This design was run with a modified .lib file in place of the original IHP SG13G2 PDK's. Gate delays, capacitances and power were changed (see the excerpt below), so these are not the results of the original IHP SG13G2. The PDK's .lef, .gds and wire RC files are unchanged.

### src/rtl/axi_arb_pkg.sv
// Shared types and constants for the AXI master arbiter and its round-robin picker.
// Purely declarative: no logic, no latency, no flow control.
package axi_arb_pkg;

    typedef enum logic [1:0] {
        IDLE  = 2'd0,
        GRANT = 2'd1,
        BUSY  = 2'd2
    } arb_state_e;

    localparam int DefaultMaster  = 0;
    localparam int MaxMasterCount = 8;

endpackage

### src/rtl/rr_pick.sv
// Combinational round-robin picker: first set request at or after ptr_i+1, wrapping modulo N.
// Zero latency; no flow control, found_o is low when req_i is empty.
module rr_pick #(
    parameter int N = 2,
    parameter int W = $clog2(N)
) (
    input  logic [N-1:0] req_i,
    input  logic [W-1:0] ptr_i,
    output logic [W-1:0] idx_o,
    output logic         found_o
);

    logic [W-1:0] cand;
    logic         hit;

    always_comb begin
        idx_o = '0;
        hit   = 1'b0;
        cand  = '0;
        for (int k = 1; k <= N; k++) begin
            cand = W'((int'(ptr_i) + k) % N);
            if (!hit && req_i[cand]) begin
                hit   = 1'b1;
                idx_o = cand;
            end
        end
        found_o = hit;
    end

endmodule

### src/rtl/axi_master_arbiter.sv
// Round-robin AXI master arbiter; grant registered one cycle after request, held from address to final response.
// Waiting masters simply keep VALID high; optional watchdog release under ARB_WATCHDOG_EN.
module axi_master_arbiter
    import axi_arb_pkg::*;
#(
    parameter int MasterCount    = 2,
    parameter int SelMasterCount = $clog2(MasterCount),
    parameter int WdtCycles      = 1024
) (
    input  logic                      ACLK,
    input  logic                      ARESETn,
    input  logic [MasterCount-1:0]    VALID_Master,
    input  logic                      AddrHandShake,
    input  logic                      RespHandShake,
    output logic [SelMasterCount-1:0] sel_Master,
    output logic                      grant_valid,
    output logic [MasterCount-1:0]    grant_onehot,
    output logic                      wdt_err
);

    if (MasterCount < 2 || MasterCount > MaxMasterCount ||
        SelMasterCount != $clog2(MasterCount) || WdtCycles < 2) begin : g_bad_params
        $error("axi_master_arbiter: illegal parameter set");
    end

    arb_state_e                state_q, state_d;
    logic [SelMasterCount-1:0] sel_q, sel_d;
    logic [SelMasterCount-1:0] ptr_q, ptr_d;
    logic [SelMasterCount-1:0] pick_idx;
    logic                      pick_found;
    logic                      wdt_fire;

    rr_pick #(
        .N (MasterCount),
        .W (SelMasterCount)
    ) u_pick (
        .req_i   (VALID_Master),
        .ptr_i   (ptr_q),
        .idx_o   (pick_idx),
        .found_o (pick_found)
    );

    always_ff @(posedge ACLK) begin
        if (!ARESETn) begin
            state_q <= IDLE;
            sel_q   <= SelMasterCount'(DefaultMaster);
            ptr_q   <= SelMasterCount'(MasterCount - 1);
        end else begin
            state_q <= state_d;
            sel_q   <= sel_d;
            ptr_q   <= ptr_d;
        end
    end

    always_comb begin
        state_d = state_q;
        sel_d   = sel_q;
        ptr_d   = ptr_q;
        case (state_q)
            IDLE: begin
                if (pick_found) begin
                    sel_d   = pick_idx;
                    state_d = GRANT;
                end
            end
            GRANT: begin
                if (AddrHandShake) state_d = BUSY;
            end
            BUSY: begin
                if (RespHandShake) begin
                    ptr_d   = sel_q;
                    state_d = IDLE;
                end
            end
            default: state_d = IDLE;
        endcase
        // A forced release rotates priority exactly like a completed transaction.
        if (wdt_fire) begin
            ptr_d   = sel_q;
            state_d = IDLE;
        end
    end

    always_comb begin
        grant_valid = (state_q != IDLE);
        sel_Master  = sel_q;
        for (int i = 0; i < MasterCount; i++) begin
            grant_onehot[i] = grant_valid && (sel_q == SelMasterCount'(i));
        end
    end

`ifdef ARB_WATCHDOG_EN
    localparam int WdtW = $clog2(WdtCycles);

    logic [WdtW-1:0] wdt_cnt_q, wdt_cnt_d;
    logic            wdt_err_q;

    // Completing handshake on the limit edge wins over the forced release.
    assign wdt_fire = (wdt_cnt_q == WdtW'(WdtCycles - 1)) &&
                      (((state_q == GRANT) && !AddrHandShake) ||
                       ((state_q == BUSY)  && !RespHandShake));

    always_comb begin
        wdt_cnt_d = (state_q == IDLE) ? '0 : wdt_cnt_q + 1'b1;
    end

    always_ff @(posedge ACLK) begin
        if (!ARESETn) begin
            wdt_cnt_q <= '0;
            wdt_err_q <= 1'b0;
        end else begin
            wdt_cnt_q <= wdt_cnt_d;
            wdt_err_q <= wdt_fire;
        end
    end

    assign wdt_err = wdt_err_q;
`else
    assign wdt_fire = 1'b0;
    assign wdt_err  = 1'b0;
`endif

endmodule

### config.mk
export PLATFORM = ihp-sg13g2
export DESIGN_NAME = axi_master_arbiter
export DESIGN_NICKNAME = d
export VERILOG_FILES = /design/src/rtl/axi_arb_pkg.sv /design/src/rtl/rr_pick.sv /design/src/rtl/axi_master_arbiter.sv
export SDC_FILE = /design/constraint.sdc
export NUM_CORES = 1
export LEC_CHECK = 0
export ABC_AREA = 1
export BUFFER_PORTS_ARGS = -buffer_cell sg13g2_buf_4
export CAP_MARGIN = 20
export CORE_AREA = 20 20 83 86
export CTS_CLUSTER_SIZE = 8
export DETAILED_ROUTE_END_ITERATION = 12
export DIE_AREA = 0 0 103 106
export GPL_ROUTABILITY_DRIVEN = 0
export LIB_FILES = /design/modified/sg13g2_stdcell_typ_1p20V_25C.lib
export PLACE_DENSITY = 0.3
export SYNTH_ARGS = -nofsm -noshare
export SYNTH_HDL_FRONTEND = slang
export SYNTH_SLANG_ARGS = --single-unit
### constraint.sdc
create_clock -name ACLK -period 0.8 [get_ports ACLK]
set_input_delay 0.08 -clock ACLK [delete_from_list [all_inputs] [get_ports ACLK]]
set_output_delay 0.08 -clock ACLK [all_outputs]
set_load 0.005 [all_outputs]
### ihp-sg13g2_excerpts/config.mk
# Excerpt of ihp-sg13g2/config.mk
# The design's config.mk overrides what is set with ?=.
export DONT_USE_CELLS += \
sg13g2_lgcp_1 \
sg13g2_sighold \
sg13g2_slgcp_1 \
sg13g2_dfrbp_2
export IO_PLACER_V ?= Metal2
export IO_PLACER_H ?= Metal3
export CORE_MARGIN ?= 17.5
export PLACE_DENSITY ?= 0.65
export MIN_ROUTING_LAYER    ?= Metal2
export MAX_ROUTING_LAYER    ?= Metal5
### ihp-sg13g2_excerpts/tech.lef
# Excerpt of ihp-sg13g2/lef/sg13g2_tech.lef
LAYER Metal1
  TYPE ROUTING ;
  DIRECTION HORIZONTAL ;
  PITCH 0.42 ;
  WIDTH 0.16 ;
END Metal1
LAYER Metal2
  TYPE ROUTING ;
  DIRECTION VERTICAL ;
  PITCH 0.48 ;
  WIDTH 0.20 ;
END Metal2
LAYER Metal3
  TYPE ROUTING ;
  DIRECTION HORIZONTAL ;
  PITCH 0.42 ;
  WIDTH 0.20 ;
END Metal3
LAYER Metal4
  TYPE ROUTING ;
  DIRECTION VERTICAL ;
  PITCH 0.48 ;
  WIDTH 0.20 ;
END Metal4
LAYER Metal5
  TYPE ROUTING ;
  DIRECTION HORIZONTAL ;
  PITCH 0.42 ;
  WIDTH 0.20 ;
END Metal5
# Excerpt of ihp-sg13g2/lef/sg13g2_stdcell.lef
SITE CoreSite
  CLASS CORE ;
  SIZE 0.48 BY 3.78 ;
END CoreSite
### ihp-sg13g2_excerpts/setRC.tcl
# Excerpt of ihp-sg13g2/setRC.tcl
# kohm/um and pF/um, for estimates until the routed wires are extracted.
set_layer_rc -layer Metal2 -resistance 2.53519E-03 -capacitance 1.69121E-04
set_layer_rc -layer Metal3 -resistance 1.54329E-03 -capacitance 1.82832E-04
set_layer_rc -layer Metal4 -resistance 6.31424E-04 -capacitance 1.66454E-04
set_layer_rc -layer Metal5 -resistance 6.84051E-04 -capacitance 8.57431E-05
set_wire_rc -signal -resistance 2.07259E-03 -capacitance 1.73072E-04
set_wire_rc -clock -resistance 2.48603E-03 -capacitance 1.44812E-04
### ihp-sg13g2_excerpts/modified/cells.lib
/* modified .lib: these are not the original PDK's values */
/* An excerpt, not the whole library; the values are the modified ones that the flow read. It holds,
   for a selection of cell families, the type with the most instances after synthesis (run 1). It
   also covers part of the worst setup path after synthesis (run 1). Delay tables are given for some
   arcs of that path, cut to the rows and columns near its slews and loads. Further tables are
   examples, with their first few index points only. Everything else is left out. */
/* /design/modified/sg13g2_stdcell_typ_1p20V_25C.lib (modified) */
library (sg13g2_stdcell_typ_1p20V_25C) {
  delay_model : table_lookup;
  capacitive_load_unit (1,pf);
  leakage_power_unit : "1pW";
  time_unit : "1ns";
  voltage_unit : "1V";
  nom_voltage : 1.2;
  power_lut_template (POWER_7x7ds1) {
    variable_1 : input_transition_time;
    variable_2 : total_output_net_capacitance;
  }
  lu_table_template (TIMING_DELAY_7x7ds1) {
    variable_1 : input_net_transition;
    variable_2 : total_output_net_capacitance;
  }
  power_lut_template (passive_POWER_7x1ds1) {
    variable_1 : input_transition_time;
  }
  cell (sg13g2_a21oi_1) {
    area : 9.072;
    cell_leakage_power : 119.056;
    pin (Y) {
      direction : "output";
      function : "!((A1*A2)+B1)";
      internal_power () {
        related_pin : "B1";
        rise_power (POWER_7x7ds1) {
          index_1 ("0.0186, 0.0966, 0.174");
          index_2 ("0.001, 0.0234");
          values ( \
            "0.00182997, 0.00219508", \
            "0.00178146, 0.00199201", \
            "0.00190712, 0.00192954" \
          );
        }
      }
    }
    pin (A1) {
      direction : "input";
      capacitance : 0.00256183;
      rise_capacitance : 0.00253803;
      fall_capacitance : 0.00258563;
    }
    pin (A2) {
      direction : "input";
      capacitance : 0.00259207;
      rise_capacitance : 0.00263145;
      fall_capacitance : 0.00255269;
    }
    pin (B1) {
      direction : "input";
      capacitance : 0.00244655;
      rise_capacitance : 0.00250648;
      fall_capacitance : 0.00238662;
    }
  }
  cell (sg13g2_a21oi_2) {
    area : 14.5152;
    pin (Y) {
      direction : "output";
      function : "!((A1*A2)+B1)";
      timing () {
        related_pin : "A2";
        timing_sense : negative_unate;
        timing_type : combinational;
        cell_rise (TIMING_DELAY_7x7ds1) {
          index_1 ("0.0186, 0.0966, 0.174");
          index_2 ("0.001, 0.0468, 0.078");
          values ( \
            "0.0321271, 0.117005, 0.173913", \
            "0.0494856, 0.137879, 0.194867", \
            "0.0595571, 0.155415, 0.212986" \
          );
        }
      }
    }
    pin (A1) {
      direction : "input";
      capacitance : 0.00494108;
      rise_capacitance : 0.00489439;
      fall_capacitance : 0.00498777;
    }
    pin (A2) {
      direction : "input";
      capacitance : 0.00516824;
      rise_capacitance : 0.00524566;
      fall_capacitance : 0.00509082;
    }
    pin (B1) {
      direction : "input";
      capacitance : 0.00479409;
      rise_capacitance : 0.0049144;
      fall_capacitance : 0.00467378;
    }
  }
  cell (sg13g2_buf_1) {
    area : 7.2576;
    cell_leakage_power : 120.246;
    pin (X) {
      direction : "output";
      function : "A";
      timing () {
        related_pin : "A";
        timing_sense : positive_unate;
        timing_type : combinational;
        cell_rise (TIMING_DELAY_7x7ds1) {
          index_1 ("0.0186, 0.0966, 0.174");
          index_2 ("0.001, 0.0234");
          values ( \
            "0.0288265, 0.0668827", \
            "0.0481251, 0.0865522", \
            "0.060197, 0.0990518" \
          );
        }
      }
    }
    pin (A) {
      direction : "input";
      capacitance : 0.0024671;
      rise_capacitance : 0.00249908;
      fall_capacitance : 0.00243511;
    }
  }
  cell (sg13g2_dfrbpq_1) {
    area : 48.9888;
    cell_leakage_power : 592.199;
    pin (Q) {
      direction : "output";
      function : "IQ";
      timing () {
        related_pin : "CLK";
        timing_sense : non_unate;
        timing_type : rising_edge;
        cell_fall (TIMING_DELAY_7x7ds1) {
          index_1 ("0.0186, 0.0966");
          index_2 ("0.001, 0.0234, 0.039");
          values ( \
            "0.101828, 0.138018, 0.160862", \
            "0.12665, 0.162923, 0.185858" \
          );
        }
      }
    }
    pin (CLK) {
      direction : "input";
      capacitance : 0.00254811;
      rise_capacitance : 0.0027318;
      fall_capacitance : 0.00233379;
      internal_power () {
        rise_power (passive_POWER_7x1ds1) {
          index_1 ("0.0186, 0.0966");
          values ( \
            "0.00773276, 0.00746235" \
          );
        }
      }
    }
    pin (D) {
      direction : "input";
      capacitance : 0.00130605;
      rise_capacitance : 0.00129677;
      fall_capacitance : 0.00131534;
    }
    pin (RESET_B) {
      direction : "input";
      capacitance : 0.00467973;
      rise_capacitance : 0.00468886;
      fall_capacitance : 0.00467211;
    }
    ff (IQ,IQN) {
      clear : "RESET_B'";
      clocked_on : "CLK";
      next_state : "D";
    }
  }
  cell (sg13g2_inv_1) {
    area : 5.4432;
    cell_leakage_power : 112.776;
    pin (Y) {
      direction : "output";
      function : "!(A)";
      timing () {
        related_pin : "A";
        timing_sense : negative_unate;
        timing_type : combinational;
        cell_rise (TIMING_DELAY_7x7ds1) {
          index_1 ("0.0186, 0.0966");
          index_2 ("0.001, 0.0234, 0.039");
          values ( \
            "0.0201534, 0.083199, 0.125574", \
            "0.0390367, 0.124831, 0.168895" \
          );
        }
      }
    }
    pin (A) {
      direction : "input";
      capacitance : 0.00295347;
      rise_capacitance : 0.00300678;
      fall_capacitance : 0.00290018;
    }
  }
  cell (sg13g2_nand3_1) {
    area : 9.072;
    cell_leakage_power : 88.0566;
    pin (Y) {
      direction : "output";
      function : "!(A*B*C)";
      timing () {
        related_pin : "A";
        timing_sense : negative_unate;
        timing_type : combinational;
        cell_fall (TIMING_DELAY_7x7ds1) {
          index_1 ("0.0186, 0.0966");
          index_2 ("0.001, 0.0234, 0.039");
          values ( \
            "0.0281149, 0.115356, 0.174916", \
            "0.0444292, 0.138932, 0.198831" \
          );
        }
      }
      internal_power () {
        related_pin : "C";
        rise_power (POWER_7x7ds1) {
          index_1 ("0.0186, 0.0966");
          index_2 ("0.001, 0.0234, 0.039");
          values ( \
            "0.0012806, 0.00128709, 0.00126552", \
            "0.001165, 0.001229, 0.00122584" \
          );
        }
      }
    }
    pin (A) {
      direction : "input";
      capacitance : 0.00230382;
      rise_capacitance : 0.00233259;
      fall_capacitance : 0.00227504;
    }
    pin (B) {
      direction : "input";
      capacitance : 0.00240759;
      rise_capacitance : 0.00249193;
      fall_capacitance : 0.00232326;
    }
    pin (C) {
      direction : "input";
      capacitance : 0.00238334;
      rise_capacitance : 0.0024802;
      fall_capacitance : 0.00228647;
    }
  }
  cell (sg13g2_nor2_2) {
    area : 10.8864;
    pin (Y) {
      direction : "output";
      function : "!(A+B)";
      timing () {
        related_pin : "A";
        timing_sense : negative_unate;
        timing_type : combinational;
        cell_rise (TIMING_DELAY_7x7ds1) {
          index_1 ("0.0186, 0.0966");
          index_2 ("0.001, 0.0234, 0.039");
          values ( \
            "0.0260004, 0.070094, 0.10003", \
            "0.0414005, 0.0903527, 0.120814" \
          );
        }
      }
    }
    pin (A) {
      direction : "input";
      capacitance : 0.00435249;
      rise_capacitance : 0.0043182;
      fall_capacitance : 0.00438678;
    }
    pin (B) {
      direction : "input";
      capacitance : 0.00420324;
      rise_capacitance : 0.00431334;
      fall_capacitance : 0.00409313;
    }
  }
  cell (sg13g2_nor2b_1) {
    area : 9.072;
    cell_leakage_power : 195.387;
    pin (Y) {
      direction : "output";
      function : "!(A+!B_N)";
    }
    pin (A) {
      direction : "input";
      capacitance : 0.00219261;
      rise_capacitance : 0.00224803;
      fall_capacitance : 0.00213718;
    }
    pin (B_N) {
      direction : "input";
      capacitance : 0.00169945;
      rise_capacitance : 0.0017221;
      fall_capacitance : 0.0016768;
    }
  }
  cell (sg13g2_or2_1) {
    area : 9.072;
    cell_leakage_power : 140.172;
    pin (X) {
      direction : "output";
      function : "(A+B)";
      timing () {
        related_pin : "A";
        timing_sense : positive_unate;
        timing_type : combinational;
        cell_rise (TIMING_DELAY_7x7ds1) {
          index_1 ("0.0186, 0.0966");
          index_2 ("0.001, 0.0234, 0.039");
          values ( \
            "0.0293107, 0.0636173, 0.0862025", \
            "0.0486358, 0.0832146, 0.105827" \
          );
        }
      }
    }
    pin (A) {
      direction : "input";
      capacitance : 0.00192563;
      rise_capacitance : 0.00191825;
      fall_capacitance : 0.00193299;
    }
    pin (B) {
      direction : "input";
      capacitance : 0.00179175;
      rise_capacitance : 0.00183219;
      fall_capacitance : 0.00175131;
    }
  }
  cell (sg13g2_tiehi) {
    area : 7.2576;
    cell_leakage_power : 69.6793;
    pin (L_HI) {
      direction : "output";
      function : "1";
    }
  }
}
Results with the modified .lib:
# == Word-level counts from Yosys, hierarchy flattened ==
# Index checks and enable logic that the tools add are counted.
# classes
n_addsub,2
div_mod_pow,0
order_cmp,2
n_eq_ne,5
mul,0
reduce_logical,9
n_mux,12
n_bitwise,1
n_shift,0
# ops
cell,n
$mux 1,8
$mux 2,3
$ne 2x2->1 const B,3
$pmux 2 s3,1
$lt 1x2->1 const B,2
$reduce_and 2->1,2
$logic_and 1x1->1,3
$reduce_and 3->1,1
$add 1x1->1 const B,2
$eq 2x1->1 const B,1
$eq 2x2->1 const B,1
$logic_not 2->1,1
$reduce_bool 2->1,1
$logic_not 1->1,1
$not 1->1,1
# word_totals
mem_count,0
mem_bits_rw,0
reg_bits,4
output_inout_bits,5
wordCells,34
romBits,0
inputBits,6
latchBits,0

# == Logic depth before layout (Yosys ltp) ==
# Gate-level depths: netlist (run 1).
# logic_depth
ltp_word,9
ltp_mapped,4
ltp_nobuf,4

# == Hierarchy ==
# Synthesis (run 1) repeated with hierarchy kept, for this count alone.
# hier_totals
cells_unflattened,30
area_unflattened_um2,428.2
# by_module_without_submodules
module,instances,area_each_um2,cells_each,seq_area_each_um2
axi_master_arbiter,1,388.3,27,196.0
rr_pick,1,39.9,3,0.0

# == Least setup slack after synthesis (run 1) ==
# Ideal clock, no wire load.
# synth_timing
path_kind,register to register
startpoint,reg state_q[0]
endpoint,reg sel_q (netlist: sel_Master)
required_time_ps,723
setup_time_ps,77
period_less_slack_ps,347
arrival_time_ps,271
path_buffers,0
path_stages_with_launch,4
slack_ps,453
path_cell_list,dfrbpq_1 > nor2_2 > nand3_1 > a21oi_2
# synth_via
elab_chain_len,2
# synth_rtl
element,line_no,rtl
start: declaration,axi_master_arbiter.sv:26,"arb_state_e state_q, state_d;"
start signal: assignment,axi_master_arbiter.sv:49,state_q <= state_d;
$logic_not 2->1,axi_master_arbiter.sv:59,case (state_q)
$reduce_and 2->1 (no source line),-,
end signal: assignment,axi_master_arbiter.sv:46,sel_q <= SelMasterCount'(DefaultMaster);
end signal: assignment,axi_master_arbiter.sv:50,sel_q <= sel_d;
end: declaration,axi_master_arbiter.sv:27,"logic [SelMasterCount-1:0] sel_q, sel_d;"
# Every way passes these cells.
# A chain may end at the register's enable or synchronous reset.

# == Final worst setup path (run 1) ==
# layout_timing
startpoint,reg state_q[0]
endpoint,out grant_valid
# layout_via
elab_chain_len,1
# layout_rtl
element,line_no,rtl
$reduce_bool 2->1,axi_master_arbiter.sv:85,grant_valid = (state_q != IDLE);
end: declaration,axi_master_arbiter.sv:16,"output logic grant_valid,"
# Every way passes these cells.

# == Cells and area after synthesis (run 1), for the excerpt's cell types ==
# synth_cells_by_type
lib_cell,n,area_um2
dfrbpq_1,4,196.0
a21oi_1,3,27.2
nand3_1,3,27.2
inv_1,3,16.3
nor2b_1,2,18.1
a21oi_2,1,14.5
nor2_2,1,10.9
or2_1,1,9.1
buf_1,1,7.3
tiehi,1,7.3
types not in the excerpt (6),9,81.6
all cells,29,415.5

# == Cell delays on the worst setup path before layout (run 1) ==
# Ideal clock, no wire load.
# synth_launch
path_kind,register to register
launch_clk_at_ns,0.0000
# synth_path_arcs
lib_cell,pins,edges,input_transition_ns,fanout,load_pF,cell_delay_ns
dfrbpq_1,CLK -> Q,rise -> fall,0.0000,4,0.0204,0.1272
nor2_2,A -> Y,fall -> rise,0.0462,5,0.0123,0.0546
nand3_1,A -> Y,rise -> fall,0.0463,1,0.0051,0.0503
a21oi_2,A2 -> Y,fall -> rise,0.0452,1,0.0013,0.0386
# synth_capture
arrival_time_ns,0.2706
required_time_ns,0.7232
slack_ns,0.4526

Results with the modified .lib:
==> metrics.txt, run 1 <==
max-fanout violation count=0; dominant cells by area after synthesis=dfrbpq_1, a21oi_1, nand3_1; DRC errors left=0; Tmin final=0.450 ns; number of H-tree levels=1; CP top delay family=flip-flops; GR Metal2 Demand/Resource=3.68%; setup repair after global routing missed its margin=false; Final Hold Vio Count=0; Seq/Total Area, Yosys=47.2%; Cell variety after synth=16; DIE AREA=10900 um^2; Nets=51; PostCTS Resize Cnt=0; final slew viol count=0; die height=106 um; HP Class=input pin to flop; Arr. time, crit path=0.37 ns; fin util=15.6%; Setup TNS Final=0 ns; ANT nets after route=0; drt first-iter violations=9; FF+latch count, synth=4; deepest clock path buffer count=2; leakage power figure=238 nW; buffers added on ports=9; clock share of power=29.2%; Pwr Density=635 nW/um^2; design area=588 um^2; Setup-failing EPs final=0; Post-CTS Setup Repair Bufs=0; Switching Fraction=23.4%; FF-to-FF Start=state_q[0]$_SDFFE_PN0P_; Max stage delay on crit path=0.14 ns; Critical R2R Capture=sel_Master$_SDFFE_PN0P_; Slew headroom=96.8%; latest clock arrival within the worst-skew pair=0.08 ns; Hold Crit Start=VALID_Master[1]; placed cell area=561 um^2; Core Region=3770 um^2; CTS tree=done; num rows=16; most frequent cells after synthesis=dfrbpq_1, a21oi_1, inv_1, nand2_1, nand3_1; I/O pins=11; critical path class=flop to output port; Setup crit end kind=output port; Area Overhead vs Synth=41.5%; predominant post-synthesis flop cell=dfrbpq_1; startpoint types=flop; CTS Root Cell=buf_2; worst path cell trace=nor2_2 > inv_1 > buf_4; Post-Syn Area=415 um^2; Diodes inserted=0; share of layout cells above drive strength 1=34.9%; Seq pwr share=54.9%; Post-Syn Instances=29; CP required=0.72 ns; Final Cycle Share=56.3%; GRT overflow=0; Crit-path slowest cell=dfrbpq_1; Logic pwr share=16.0%; Fillers=294; Tap Count=0; initial antenna violation count=0; status=completed; Hold-fix buffers, CTS=0; grt peak-use layer=Metal2; P_sw=0.0873 mW; Metal4 GRT Util=0%; vias in the first global route=235; total CTS buffers=3; worst hold path depth=3; die width=103 um; Metal3 GRT Util=2.30%; Worst-Margin Slew=0.0812 ns; Max VDD drop=0.00138 V; maximum number of pins on one net before global-route repair=6; DRT Wirelength=928 um; WHS Endpoint=sel_Master$_SDFFE_PN0P_; max cap viols=0; share of the synthesized area in the top cell type=47.2%; Sinks on Clock Net=4; Synth area leader=dfrbpq_1; Detailed Routing Iterations Pass 1=3; Register-to-Register Path Depth=4; WL per Instance=21.6 um; Yosys warnings=1; CP max FO=5; drt via density=4.63; r2r setup slk=0.41 ns; DR vias=199; CP Buf/Inv Count=2; top-count cell post-synth=dfrbpq_1; hpwl dp=804 um; Tot GR Track Use=1.44%; fmax=2220 MHz; syn_area_per_cell=14.3 um^2; initial core utilization=11.0%; Worst-path clk slew=0.02 ns; P_int=0.286 mW; wire length of the first global-routing pass=1440 um; Clock Skews=0.00144 ns
-- state kept, by name, summed over array words and instances, names as in the netlist --
name,cells
state_q,2
ptr_q,1
sel_Master,1
-- power groups by stage --
stage / logic (mW) / clock network (mW) / registers (mW)
5_1_grt: 0.0699 / 0.129 / 0.206
3_3_place_gp: 0.0627 / 0 / 0.206
2_1_floorplan: 0.0264 / 0 / 0.204
4_1_cts: 0.0624 / 0.114 / 0.205
3_5_place_dp: 0.0622 / 0 / 0.206
6_report: 0.0597 / 0.109 / 0.205
-- stage by stage --
stage | instances | hold WS, ns | worst slack (ns) | power [mW]
4_1_cts | 43 | 0.112 | 0.336 | 0.382
3_3_place_gp | 40 | 0.198 | 0.392 | 0.269
6_report | 43 | 0.114 | 0.350 | 0.374
3_5_place_dp | 40 | 0.195 | 0.403 | 0.268
2_1_floorplan | 32 | 0.150 | 0.453 | 0.230
5_1_grt | 43 | 0.111 | 0.311 | 0.405
-- worst reg2reg max path, stage by stage (launching register included) --
cell	delay [ns]
dfrbpq_1	0.14
nor2_2	0.07
nand2_1	0.05
nand2_1	0.03
a21oi_2	0.03
-- layout by cell type (no fill, tap or decap) --
cell type  n
dfrbpq_1   4
nand2_1    3
inv_1      3
nand3_1    3
nand2b_1   1
nor2_2     1
nand3b_1   2
nor2_1     1
inv_4      1
tielo      1
tiehi      4
or2_1      1
nor2b_1    2
buf_4      9
a21oi_2    1
buf_2      3
a21oi_1    3
-- routing by layer --
metal / part of all wire, % / up-vias / routed length [um]
Metal1: - / 117 / -
Metal4: 0 / 0 / 0
Metal3: 48 / 0 / 441
Metal2: 52 / 82 / 487
Metal5: 0 / - / 0
-- layout make-up --
type	count	area (um^2)	area share, %
Clock buffer	3	27.2	4.63
Inverter	4	27.2	4.63
Multi-Input combinational cell	18	171	29.0
Sequential cell	4	196	33.3
Tie cell	5	36.3	6.17
Timing Repair Buffer	9	131	22.2
-- worst max path at each step --
stage                     cells past startpoint                      end                     from
after CTS                                     3              grant_valid  state_q[0]$_SDFFE_PN0P_
after detailed placement                      4  sel_Master$_SDFFE_PN0P_  state_q[0]$_SDFFE_PN0P_
after global placement                        3  sel_Master$_SDFFE_PN0P_  state_q[0]$_SDFFE_PN0P_
final                                         3              grant_valid  state_q[0]$_SDFFE_PN0P_
after floorplan                               3  sel_Master$_SDFFE_PN0P_  state_q[0]$_SDFFE_PN0P_
after global routing                          3              grant_valid  state_q[0]$_SDFFE_PN0P_
-- cell families after synthesis --
| logic type | synth area share, % |
|---|---|
| compound gates | 10.0 |
| simple gates | 31.0 |
| other cells | 3.49 |
| flops | 47.2 |
| buf+inv | 8.30 |
(Power assumes the default switching activity.)
==> run 2, diff against run 1 <==
- ABC_AREA: 1 -> 0
Results with the modified .lib:
==> run 2 against run 1 <==
Effect of this change:
- register-to-register slack about the same
- via count decreased by 5.0%
- sequential share of layout area up 0.63 points
- maximum frequency increased by 2.4%
- sequential power about the same
- final cell count fell by 2.3%
- synthesized cell count down 3.4%
==> metrics.txt, run 2 <==
status=completed; DRT Wirelength=905 um; Sinks on Clock Net=4; Worst-path clk slew=0.02 ns; leakage power figure=240 nW; Crit-path slowest cell=dfrbpq_1; syn_area_per_cell=14.5 um^2; Post-Syn Area=405 um^2; initial core utilization=10.7%; I/O pins=11; P_sw=0.0775 mW; Worst path depth=3; drt first-iter violations=15; ANT nets after route=0; Nets=50; die width=103 um; Cell variety after synth=18; CP required=0.72 ns; CP top delay family=flip-flops; Tot GR Track Use=1.37%; maximum number of pins on one net before global-route repair=7; Area Overhead vs Synth=42.6%; startpoint types=flop; die height=106 um; Register-to-Register Path Depth=3; number of H-tree levels=1; Hold Crit Start=ARESETn; dominant cells by area after synthesis=dfrbpq_1, nand3b_1, and2_1; latest clock arrival within the worst-skew pair=0.07 ns; share of layout cells above drive strength 1=31.0%; placed insts=39; dpl ws=0.404 ns; PostCTS Resize Cnt=0; critical path class=flop to output port; Metal4 Wirelength=0 um; Switching Fraction=21.4%; Max stage delay on crit path=0.13 ns; Logic pwr share=16.1%; buffers added on ports=9; clock share of power=27.9%; Worst-Margin Slew=0.0979 ns; CP max FO=6; predominant post-synthesis flop cell=dfrbpq_1; number of flip-flops in the largest register=2; Post-CTS Setup Repair Bufs=0; Post-Syn Instances=28; FF-to-FF Start=state_q[0]$_SDFFE_PN0P_; Synth area leader=dfrbpq_1; most frequent cells after synthesis=dfrbpq_1, inv_1; max cap viols=0; CTS tree=done; deepest clock path buffer count=2; Critical R2R Capture=state_q[1]$_SDFFE_PN0P_; post-route setup slack=0.360 ns; hpwl dp=796 um; Final Hold Vio Count=0; Yosys warnings=1; P_int=0.285 mW; Core Region=3770 um^2; num rows=16; Setup TNS Final=0 ns; Metal2 WL=379 um; FF+latch count, synth=4; fmax=2270 MHz; worst hold path depth=2; Tmin final=0.440 ns; Clock Skews=0.000736 ns; Seq/Total Area, Yosys=48.4%; share of the synthesized area in the top cell type=48.4%; WL per Instance=21.5 um; final slew viol count=0; Hold-fix buffers, CTS=0; vias in the first global route=217; Max VDD drop=0.00413 V; setup repair after global routing missed its margin=false; Slew headroom=96.1%; Pwr Density=628 nW/um^2; DIE AREA=10900 um^2; Tap Count=0; CP Buf/Inv Count=2; DR vias=189; HP Class=input pin to flop; most frequent cells in the layout=buf_4, dfrbpq_1, tiehi; worst path cell trace=nor2_2 > inv_1 > buf_4; Arr. time, crit path=0.36 ns; most common cell after layout, fill and taps aside=buf_4; top-count cell post-synth=dfrbpq_1; WHS Endpoint=ptr_q$_SDFFE_PN1P_; max-fanout violation count=0; Final Cycle Share=55.0%; Fillers=291; initial antenna violation count=0; largest reg by FF count=state_q; total CTS buffers=3; Setup-failing EPs final=0; r2r setup slk=0.40 ns; Seq pwr share=56.0%; GRT overflow=0; DRC errors left=0; CTS Root Cell=buf_2; wire length of the first global-routing pass=1350 um; fin cells=42; drt via density=4.50; Detailed Routing Iterations Pass 1=2; Setup crit end kind=output port; Metal3 routed WL=526 um; Diodes inserted=0
run 2: kinds of logic (layout without fill, tap and decap cells):
| family | Yosys count | after routing | share of synthesized area (%) |
|---|---|---|---|
| simple gates | 15 | 15 | 34.5 |
| flops | 4 | 4 | 48.4 |
| buf+inv | 4 | 15 | 5.83 |
| compound gates | 3 | 3 | 7.62 |
| other cells | 2 | 5 | 3.59 |
run 2: worst register-to-register path, delay by kind of cell, from the launching register on:
kind | cells | stage delay (ns)
simple gates | 2 | 0.15
flops | 1 | 0.13
compound gates | 1 | 0.05
run 2: layout make-up:
class	instances	area, um^2	share of cell area, %
Sequential cell	4	196	34.0
Multi-Input combinational cell	18	171	29.6
Timing Repair Buffer	9	131	22.6
Tie cell	5	36.3	6.29
Inverter	3	16.3	2.83
Clock buffer	3	27.2	4.72
run 2: worst max-delay path by stage:
stage,start,end
5_1_grt,state_q[0]$_SDFFE_PN0P_,grant_onehot[0]
6_report,state_q[0]$_SDFFE_PN0P_,grant_valid
4_1_cts,state_q[0]$_SDFFE_PN0P_,grant_valid
3_3_place_gp,state_q[0]$_SDFFE_PN0P_,state_q[1]$_SDFFE_PN0P_
2_1_floorplan,state_q[0]$_SDFFE_PN0P_,state_q[1]$_SDFFE_PN0P_
3_5_place_dp,state_q[0]$_SDFFE_PN0P_,state_q[0]$_SDFFE_PN0P_
run 2: power groups by stage:
stage / sequential (mW) / combinational [mW] / clock [mW]
after floorplan: 0.202 / 0.0232 / 0
after CTS: 0.203 / 0.0603 / 0.107
after global routing: 0.205 / 0.0664 / 0.120
after global placement: 0.204 / 0.0604 / 0
final: 0.203 / 0.0584 / 0.101
after detailed placement: 0.204 / 0.0600 / 0
run 2: routing by layer:
layer	vias up	track usage (%)	part of all wire, %
Metal4	0	0	0
Metal3	0	2.90	58
Metal2	73	2.48	42
Metal5	-	0	0
Metal1	116	-	-
run 2: metrics by stage:
step / instance area [um^2] / utilization, % / power [mW] / hold slack, ns
3_5_place_dp: 550 / 14.6 / 0.264 / 0.176
4_1_cts: 577 / 15.3 / 0.370 / 0.0975
6_report: 577 / 15.3 / 0.363 / 0.0987
5_1_grt: 577 / 15.3 / 0.391 / 0.0935
2_1_floorplan: 426 / - / 0.225 / 0.131
3_3_place_gp: 550 / 14.6 / 0.264 / 0.178
